### config.mk
export PLATFORM = asap7
export DESIGN_NAME = decoder_1x4_sync
export DESIGN_NICKNAME = d
export VERILOG_FILES = /design/src/rtl/decoder_1x4_sync.sv
export SDC_FILE = /design/constraint.sdc
export NUM_CORES = 1
export LEC_CHECK = 0
export ABC_AREA = 1
export BUFFER_PORTS_ARGS = -buffer_cell BUFx2_ASAP7_75t_R
export CAP_MARGIN = 20
export CORE_AREA = 1.5 1.5 5.6 5.8
export CORNER = TC
export DETAILED_ROUTE_END_ITERATION = 10
export DIE_AREA = 0 0 7.1 7.3
export PLACE_DENSITY = 0.5
export SYNTH_ARGS = -nofsm -noshare
export SYNTH_HDL_FRONTEND = slang
export SYNTH_SLANG_ARGS = --single-unit
### constraint.sdc
# times in ps, capacitances in fF
create_clock -name clk -period 145 [get_ports clk]
set_clock_uncertainty 10 [all_clocks]
set_input_delay 0 -clock clk [delete_from_list [all_inputs] [get_ports clk]]
set_output_delay 0 -clock clk [all_outputs]
set_load 1 [all_outputs]
### src/rtl/decoder_1x4_sync.sv
// Registered 2-to-4 one-hot decoder: a select code is captured on a load strobe
// and decoded onto four enable lines, gated by a combinational output enable.
module decoder_1x4_sync #(
   parameter bit ACTIVE_LOW = 1'b0
) (
   input  logic       clk,
   input  logic       rst,
   input  logic       load,
   input  logic [1:0] sel,
   input  logic       oe,
   output logic       out_0,
   output logic       out_1,
   output logic       out_2,
   output logic       out_3,
   output logic [1:0] sel_q,
   output logic       valid
);

   logic [1:0] sel_d;
   logic       valid_d;
   logic       valid_q;
   logic [3:0] hit;
   logic [3:0] out_vec;

   // sel is only looked at when load is high, so an unknown code on an idle
   // cycle never reaches the state registers.
   always_comb begin
      sel_d   = sel_q;
      valid_d = valid_q;
      if (load) begin
         sel_d   = sel;
         valid_d = 1'b1;
      end
   end

   always_ff @(posedge clk) begin
      if (rst) begin
         sel_q   <= 2'b00;
         valid_q <= 1'b0;
      end else begin
         sel_q   <= sel_d;
         valid_q <= valid_d;
      end
   end

   // oe stays combinational so the downstream unit can be muted within a cycle.
   always_comb begin
      hit = 4'b0000;
      if (valid_q && oe) begin
         hit[sel_q] = 1'b1;
      end
   end

   assign out_vec = hit ^ {4{ACTIVE_LOW}};
   assign out_0   = out_vec[0];
   assign out_1   = out_vec[1];
   assign out_2   = out_vec[2];
   assign out_3   = out_vec[3];
   assign valid   = valid_q;

endmodule

; Word-level counts from Yosys, hierarchy flattened
; Index checks and enable logic that the tools add are counted.
[totals]
input_bits = 6
out_inout_bits = 7
latch_bits = 0
ram_bits = 0
rom_bits = 0
elab_cells = 9
n_memories = 0
reg_bits = 3
[classes]
n_reduce_logical = 2
mul = 0
add_sub_neg = 0
div = 0
magnitude_cmp = 2
bitwise_logic = 0
eq_ne = 0
mux = 3
shift = 0
[op_table]
columns = op, n
row1 = $mux W4, 1
row2 = $lt A2 B3 Y1 const B, 1
row3 = $demux W1 S2, 1
row4 = $ge A2 B1 Y1 const B, 1
row5 = $logic_and A1 B1 Y1, 2
row6 = $mux W1, 1

; Logic depth before layout (Yosys ltp)
; Gate-level depths: netlist of the first run.
[depth]
depth_word = 5
ltp_mapped = 3
mapped_depth_nobuf = 3

; Worst setup path before layout of the first run
; OpenSTA, ideal clock, no wires.
[synth_timing]
kind = reg2reg
from = register sel_q[1] (netlist name)
to = register sel_q[1]
stages_incl_launch_ff = 4
synth_period_minus_slack_ps = 134.9
arrival_ps = 104.5
path_buffers = 0
required_time_ps = 114.6
setup_ps = 20.4
setup_slack_ps = 10.1
cell_sequence = DFFHQNx1 INVx5 OAI21x1 NOR2x1
[synth_lines]
columns = item, line
row1 = end signal: assignment, 41  ; sel_q <= sel_d;
row2 = end: declaration, 15  ; output logic [1:0] sel_q,

; Final worst setup path of the first run
[layout_timing]
from = register sel_q[1]
to = output out_3
[layout_via]
elab_chain_len = 5
elab_cells_between_ends = 6
cone_classes = order compare: 2 / mux: 3 / reduce/logical: 1
[layout_lines]
columns = item, line
row1 = $lt A2 B3 Y1 (not written as such) / $ge A2 B1 Y1 (equally long branches), 50  ; hit[sel_q] = 1'b1;
row2 = $logic_and A1 B1 Y1 (not written as such), 50
row3 = $mux W1 (not written as such), 50
row4 = $demux W1 S2 *, 50
row5 = $mux W4 *, 49  ; if (valid_q && oe) begin
row6 = end: declaration, 14  ; output logic out_3,
; Mark *: on every way between the ends. The rest lies on a longest branch, timed or not.

==> reports/metrics.csv, run 1 <==
metric;value;unit
DIE AREA;51.8;sq um
Final WS setup;-30.3;ps
leading cell type in the layout, fill and taps excluded;BUFx2;
worst-margin pin slew;57.3;ps
routed len/inst;0.880;um
Crit Path Class;reg2out;
Hold Fails Final Rpt;0;
hold_ws;2.34;ps
RD Place Congestion;0.458;
reg2reg setup slack;-20;ps
largest net degree at the start of global routing;5;
Final Total Pwr;93.5;uW
Synth Warn #;1;
total track usage;0.0198;
drt drc;0;
top cells by area, synth;DFFHQNx1, NOR2x1, NAND2x1;
routed wire length;73;um
R2R depth;5;
global route overflow;0;
vias in the first global route;278;
RR Endpoint;sel_q[1]$_SDFFE_PP0P_;
Slowest-stage cell, CP;DFFHQNx1;
Root Driver;BUFx2;
setup TNS;-179;ps
crit path time final;175;ps
Critical Path AT;165;ps
first-pass GRT wire length;113;um
Seq cells post-synth;3;
Via density;3.47;
pwr/cell area;15900;nW/um^2
critical path startpoint category;flip-flop;
area grow syn2layout;114;%
sequential fraction of the synthesis area;0.317;
Final period util;1.21;
CP Capture Type;output pin;
Mapped Nets;30;
RSZ-0062 raised after global routing;yes;
Die H;7.30;um
row count;15;
Non-Filler Instances;83;
Skew-Pair Late Insertion Delay;34;ps
CP peak stage delay;71;ps
Leak;0.00489;uW
reg2reg start;sel_q[1]$_SDFFE_PP0P_;
failing checks;setup timing;
area share of the largest cell type after synthesis;0.317;
CTS tree;done;
Yosys top cell by area;DFFHQNx1;
Max H-tree Level;1;
Worst Hold Class;in2reg;
Initial DRC Count;0;
Max VDD drop;2470;uV
Initial Utilization;0.168;
most frequent cells in the layout;BUFx2, NOR2x1, BUFx3;
status;finished with violations;
antenna cells;0;
per-instance average area after synthesis;0.115;sq um
Pre-antenna DRT Iters;1;
clock-pin slew on the worst setup and hold paths;9;ps
post-route antenna net violation count;0;
achievable frequency;5700;MHz
via count;288;
Core Area;16.4;sq um
Final Setup Violations;8;
Clock Sinks;3;
CP Cell Sequence;INVx5, NAND2x1, NOR2x1, BUFx2;
DP Wirelength;53.1;um
max-slew violation count;0;
max-cap viol count;0;
crit path to;out_3;
Max transition margin;0.821;
CTS buffer count;3;
CP required;135;ps
Die Wd;7.10;um
Synth Instances;24;
Placed Cells;66;
Mapped Area;2.76;sq um
crit path max fanout;3;
Longest Clk Path Bufs;2;
fin nets;60;
Ports;13;
Setup crit start;sel_q[1]$_SDFFE_PP0P_;
Yosys cell types;10;
ratio of cells with drive above 1 in the final layout;0.642;
PortBufs;12;
final cells by class:
class / instances / area (sq um)
flip-flops and latches: 3 / 0.875
clock buffers: 4 / 0.292
repair buffers: 25 / 1.97
inverters: 5 / 0.350
fillers: 92 / 10.5
well taps: 30 / 0.875
multi-input cells: 16 / 1.53
layer usage:
metal / up-vias / global-route usage / wire, um / share of wire
M5: 0 / 0.0153 / 1 / 0.014
M4: 4 / 0.0251 / 14 / 0.19
M2: 140 / 0.0329 / 28 / 0.38
M1: 127 / - / - / -
M6: 0 / 0 / 0 / 0
M3: 17 / 0.0277 / 28 / 0.38
M7: - / 0 / 0 / 0
per-stage QoR:
| step | instance area (sq um) | worst slack, ps | utilization |
|---|---|---|---|
| floorplan | 2.76 | 10.1 | - |
| global placement | 4.51 | 3.79 | 0.275 |
| detailed placement | 4.51 | 3.51 | 0.275 |
| CTS | 5.66 | -32.0 | 0.345 |
| global route | 5.89 | -36.8 | 0.359 |
| finish | 5.89 | -30.3 | 0.359 |
report_power, final:
part | switching, uW | internal (uW)
registers | 2.50 | 26.4
clock network | 12.0 | 27.4
logic | 11.1 | 14.0
total | 25.6 | 67.8
worst min path at each step:
stage	startpoint	end	slack, ps	cells after the start
2_1_floorplan	load	sel_q[0]$_SDFFE_PP0P_	-3	2
3_3_place_gp	sel[0]	sel_q[0]$_SDFFE_PP0P_	17	3
3_5_place_dp	sel[1]	sel_q[1]$_SDFFE_PP0P_	17	3
4_1_cts	rst	sel_q[1]$_SDFFE_PP0P_	1	5
5_1_grt	load	sel_q[0]$_SDFFE_PP0P_	2	4
6_report	load	sel_q[0]$_SDFFE_PP0P_	2	4
critical path, delay by kind of cell, from the launching register on:
family / cells / cell delay [ps]
buffers and inverters: 2 / 34
flip-flops: 1 / 71
AND/OR/NAND/NOR: 2 / 26
state kept, by name, summed over array words and instances (netlist names):
signal  cells
sel_q       2
valid       1
kinds of logic (layout without fill, tap and decap cells):
group                  after synthesis  count (layout)  synth area share
DFF                                  3               3             0.317
and+or+nand+nor                     13              13             0.434
AOI/OAI and AO/OA                    3               3             0.122
buffers and inverters                5              34             0.127
cells in the mapped netlist:
| master | instances |
|---|---|
| DFFHQNx1 | 3 |
| INVx1 | 2 |
| INVx3 | 1 |
| INVx4 | 1 |
| INVx5 | 1 |
| NAND2x1 | 4 |
| NAND2x2 | 1 |
| NOR2x1 | 8 |
| OA21x2 | 1 |
| OAI21x1 | 2 |
timing repair:
| action | 4_1_cts | 5_1_grt |
|---|---|---|
| endpoints found under the setup margin | 6 | 8 |
| gates cloned | 0 | 0 |
| resized for setup | 2 | 1 |
| pin swaps | 0 | 2 |
| setup buffers | 2 | 2 |
| endpoints found under the hold margin | 3 | 0 |
| hold buffers | 9 | 0 |
No activity file was read; power rests on OpenSTA's default activity.
==> run 2, diff against run 1 <==
--- a/config.mk
+++ b/config.mk
@@ -8,11 +8,14 @@
 export ABC_AREA = 1
 export BUFFER_PORTS_ARGS = -buffer_cell BUFx2_ASAP7_75t_R
 export CAP_MARGIN = 20
+export CELL_PAD_IN_SITES_DETAIL_PLACEMENT = 1
+export CELL_PAD_IN_SITES_GLOBAL_PLACEMENT = 1
 export CORE_AREA = 1.5 1.5 5.6 5.8
 export CORNER = TC
 export DETAILED_ROUTE_END_ITERATION = 10
 export DIE_AREA = 0 0 7.1 7.3
-export PLACE_DENSITY = 0.5
+export PLACE_DENSITY = 0.6
+export SKIP_CTS_REPAIR_TIMING = 1
 export SYNTH_ARGS = -nofsm -noshare
 export SYNTH_HDL_FRONTEND = slang
 export SYNTH_SLANG_ARGS = --single-unit
==> reports/metrics.csv, run 2 (synthesis results as in run 1) <==
metric;value;unit
DP Worst Slack;2.09;ps
drt drc;0;
antenna cells;0;
CP required;135;ps
Final Setup Violations;8;
RSZ-0062 raised after global routing;yes;
max-cap viol count;0;
ratio of cells with drive above 1 in the final layout;0.686;
CP delay by family, top;flip-flops;
pwr/cell area;15900;nW/um^2
Ports;13;
Switch Pwr;26.2;uW
DP Wirelength;56.7;um
Max VDD drop;2420;uV
Max H-tree Level;1;
most frequent cells in the layout;BUFx2, NOR2x1, BUFx3;
crit path max fanout;4;
Bufs and invs on worst path;2;
Hold Fails Final Rpt;0;
leading cell type in the layout, fill and taps excluded;BUFx2;
CP Cell Sequence;INVx5, NAND2x2, NOR2x1, BUFx3;
CP peak stage delay;71;ps
status;finished with violations;
achievable frequency;5670;MHz
Skew-Pair Late Insertion Delay;34;ps
row count;15;
CP Capture Type;output pin;
crit path time final;176;ps
Pre-antenna DRT Iters;1;
CTS buffer count;3;
max reg flops;2;
Non-Filler Instances;81;
Initial DRC Count;0;
Slowest-stage cell, CP;DFFHQNx1;
CTS tree;done;
Leak;0.00482;uW
sequential power share;0.315;
DIE AREA;51.8;sq um
Worst Hold Class;in2reg;
DR WL M3;31;um
Root Driver;BUFx2;
worst-margin pin slew;56.8;ps
hold_ws;1.06;ps
total track usage;0.0170;
global route overflow;0;
PortBufs;12;
failing checks;setup timing;
Int Power;66.4;uW
Initial Utilization;0.168;
vias in the first global route;224;
Final WS setup;-31.4;ps
fin nets;58;
DR WL M4;15;um
Crit Path Class;reg2out;
Final period util;1.22;
routed wire length;80;um
Die H;7.30;um
Max transition margin;0.822;
first-pass GRT wire length;97;um
sw frac;0.283;
Die Wd;7.10;um
Largest Register;sel_q;
Placed Cells;66;
Critical Path AT;166;ps
routed len/inst;0.988;um
RD Place Congestion;0.460;
post-route antenna net violation count;0;
largest net degree at the start of global routing;5;
Comb power frac;0.257;
Clock Sinks;3;
Core Area;16.4;sq um
wl on M2;30;um
Final Total Pwr;92.6;uW
clock group share of total power;0.427;
area grow syn2layout;111;%
via count;287;
clock-pin slew on the worst setup and hold paths;9;ps
critical path startpoint category;flip-flop;
max-slew violation count;0;
Longest Clk Path Bufs;2;
Via density;3.54;
## run 2: changes by cell type in the layout (fill, tap and decap cells not counted)
cell / before / now
BUFx2: 23 / 21
BUFx3: 5 / 6
DFFHQNx1: 3 / 2
NAND2x2: 1 / 3
DFFHQNx2: 0 / 1
BUFx6f: 1 / 0
NAND2x1: 4 / 2
## run 2: power by group through the flow
stage | clock network, uW | registers, uW | logic (uW)
after floorplan | 0 | 29.2 | 10.1
after global placement | 0 | 29.3 | 16.8
after detailed placement | 0 | 29.4 | 16.8
after CTS | 40.2 | 28.9 | 16.8
after global routing | 42.3 | 29.3 | 25.2
final | 39.6 | 29.2 | 23.8
## run 2: tightest hold or removal path, stage by stage
cell and delay, ps:
BUFx2 13, BUFx2 16, INVx1 11, OAI21x1 9, NOR2x1 8
## run 2: worst paths after layout
path / from / end / slack (ps) / depth (start not counted)
worst min register to register: valid$_SDFFE_PP0P_ / valid$_SDFFE_PP0P_ / 81 / 3
worst max register to register: sel_q[0]$_SDFFE_PP0P_ / sel_q[0]$_SDFFE_PP0P_ / -9 / 4
worst min-delay path: rst / sel_q[0]$_SDFFE_PP0P_ / 1 / 5
worst max-delay path: sel_q[1]$_SDFFE_PP0P_ / out_2 / -31 / 4
## run 2: cell type report
| cell class | count | area [sq um] |
|---|---|---|
| inverters | 5 | 0.350 |
| flip-flops and latches | 3 | 0.889 |
| well taps | 30 | 0.875 |
| clock buffers | 4 | 0.292 |
| fillers | 115 | 10.6 |
| multi-input cells | 16 | 1.65 |
| repair buffers | 23 | 1.76 |
## run 2: layer usage
layer	up-vias	part of all wire	global-route usage
M2	139	0.38	0.0308
M5	0	0.025	0.0127
M4	3	0.19	0.0235
M1	123	-	-
M6	0	0	0
M7	-	0	0
M3	22	0.39	0.0202
## run 2: through the flow
| stage | setup TNS, ps | util | cell area (sq um) |
|---|---|---|---|
| detailed placement | 0 | 0.275 | 4.51 |
| global route | -208 | 0.355 | 5.82 |
| CTS | -149 | 0.292 | 4.80 |
| global placement | 0 | 0.275 | 4.51 |
| finish | -160 | 0.355 | 5.82 |
| floorplan | 0 | - | 2.76 |
==> run 3, diff against run 2 <==
--- a/config.mk
+++ b/config.mk
@@ -10,10 +10,10 @@
 export CAP_MARGIN = 20
 export CELL_PAD_IN_SITES_DETAIL_PLACEMENT = 1
 export CELL_PAD_IN_SITES_GLOBAL_PLACEMENT = 1
-export CORE_AREA = 1.5 1.5 5.6 5.8
+export CORE_AREA = 1.2 1.2 5.3 5.5
 export CORNER = TC
 export DETAILED_ROUTE_END_ITERATION = 10
-export DIE_AREA = 0 0 7.1 7.3
+export DIE_AREA = 0 0 6.5 6.7
 export PLACE_DENSITY = 0.6
 export SKIP_CTS_REPAIR_TIMING = 1
 export SYNTH_ARGS = -nofsm -noshare
==> reports/metrics.csv, run 3 (synthesis results as in run 1) <==
metric;value;unit
RD Place Congestion;0.449;
Layout fillers;118;
Final period util;1.22;
Largest Register;sel_q;
routed wire length;74;um
Via density;3.36;
Initial Utilization;0.168;
Max H-tree Level;1;
Root Driver;BUFx2;
area grow syn2layout;119;%
crit path to;out_2;
fin nets;60;
sw frac;0.280;
DIE AREA;43.6;sq um
ratio of cells with drive above 1 in the final layout;0.698;
vias in the first global route;248;
crit path max fanout;4;
Setup crit start;sel_q[1]$_SDFFE_PP0P_;
Comb power frac;0.275;
first-pass GRT wire length;98;um
RSZ-0062 raised after global routing;yes;
largest net degree at the start of global routing;5;
status;finished with violations;
Core Area;16.4;sq um
failing checks;setup timing;
PortBufs;12;
achievable frequency;5670;MHz
RR Endpoint;sel_q[0]$_SDFFE_PP0P_;
Max VDD drop;2060;uV
Int Power;68.2;uW
via count;279;
Die H;6.70;um
Placed Cells;66;
FF/Latch Area;0.889;sq um
critical path startpoint category;flip-flop;
reg2reg start;sel_q[0]$_SDFFE_PP0P_;
Clock Sinks;3;
Die Wd;6.50;um
Crit Path Class;reg2out;
Skew-Pair Late Insertion Delay;34;ps
Critical Path AT;166;ps
reg2reg setup slack;-10;ps
total track usage;0.0201;
Hold Fails Final Rpt;0;
area occupied by multi-input gates;1.65;sq um
drt drc;0;
global route overflow;0;
Pre-antenna DRT Iters;1;
max reg flops;2;
Final Setup Violations;8;
DP Worst Slack;3.07;ps
R2R depth;4;
row count;15;
Worst Hold Class;in2reg;
worst-margin pin slew;52.9;ps
post-route antenna net violation count;0;
pwr/cell area;15700;nW/um^2
Initial DRC Count;0;
Ports;13;
max-slew violation count;0;
routed len/inst;0.892;um
Switch Pwr;26.5;uW
CTS tree;done;
leading cell type in the layout, fill and taps excluded;BUFx2;
CP Capture Type;output pin;
clock-pin slew on the worst setup and hold paths;9;ps
most frequent cells in the layout;BUFx2, NOR2x1, BUFx3;
Final WS setup;-31.3;ps
antenna cells;0;
Leak;0.00514;uW
crit path time final;176;ps
CTS buffer count;3;
DP Wirelength;54.8;um
Longest Clk Path Bufs;2;
CP required;135;ps
Max transition margin;0.835;
sequential power share;0.309;
clock group share of total power;0.417;
max-cap viol count;0;
Non-Filler Instances;83;
run 3: per-stage QoR:
| step | utilization | hold slack (ps) | cell area (sq um) | TNS, ps | power [uW] |
|---|---|---|---|---|---|
| final | 0.368 | 1.44 | 6.04 | -194 | 94.7 |
| after global routing | 0.368 | 3.80 | 6.04 | -236 | 98.4 |
| after CTS | 0.292 | -20.0 | 4.80 | -147 | 85.8 |
| after detailed placement | 0.275 | 17.1 | 4.51 | 0 | 46.1 |
| after global placement | 0.275 | 17.0 | 4.51 | 0 | 46.1 |
| after floorplan | - | -3.40 | 2.76 | 0 | 39.4 |
run 3: how the worst min path moves through the flow:
stage          startpoint                    end  slack [ps]  cells after the start
6_report             load  sel_q[1]$_SDFFE_PP0P_           1                      4
5_1_grt              load  sel_q[0]$_SDFFE_PP0P_           4                      4
4_1_cts            sel[0]  sel_q[0]$_SDFFE_PP0P_         -20                      3
3_5_place_dp       sel[0]  sel_q[0]$_SDFFE_PP0P_          17                      3
3_3_place_gp       sel[1]  sel_q[1]$_SDFFE_PP0P_          17                      3
2_1_floorplan        load  sel_q[0]$_SDFFE_PP0P_          -3                      2
run 3: worst max-delay path: stages (launching register included):
cell	delay (ps)
DFFHQNx2	74
INVx5	17
NAND2x1	11
NOR2x1	11
BUFx2	19
run 3: final cells by class:
type | instances | share of cell area
Inverter | 5 | 0.0580
Timing Repair Buffer | 25 | 0.329
Clock buffer | 4 | 0.0483
Tap cell | 30 | 0.145
Sequential cell | 3 | 0.147
Multi-Input combinational cell | 16 | 0.273
run 3: per-layer routing:
layer	global-route usage	vias to the layer above	part of all wire	wire length, um
M2	0.0400	131	0.36	27
M3	0.0267	18	0.46	34
M1	-	127	-	-
M4	0.0204	3	0.14	10
M5	0.0154	0	0.027	2
M7	0	-	0	0
M6	0	0	0	0
run 3: power groups by stage:
stage | Sequential [uW] | Combinational (uW) | Clock, uW
after global routing | 29.4 | 27.7 | 41.4
after CTS | 28.9 | 16.8 | 40.1
after floorplan | 29.2 | 10.1 | 0
after detailed placement | 29.3 | 16.8 | 0
final | 29.2 | 26.0 | 39.5
after global placement | 29.3 | 16.7 | 0
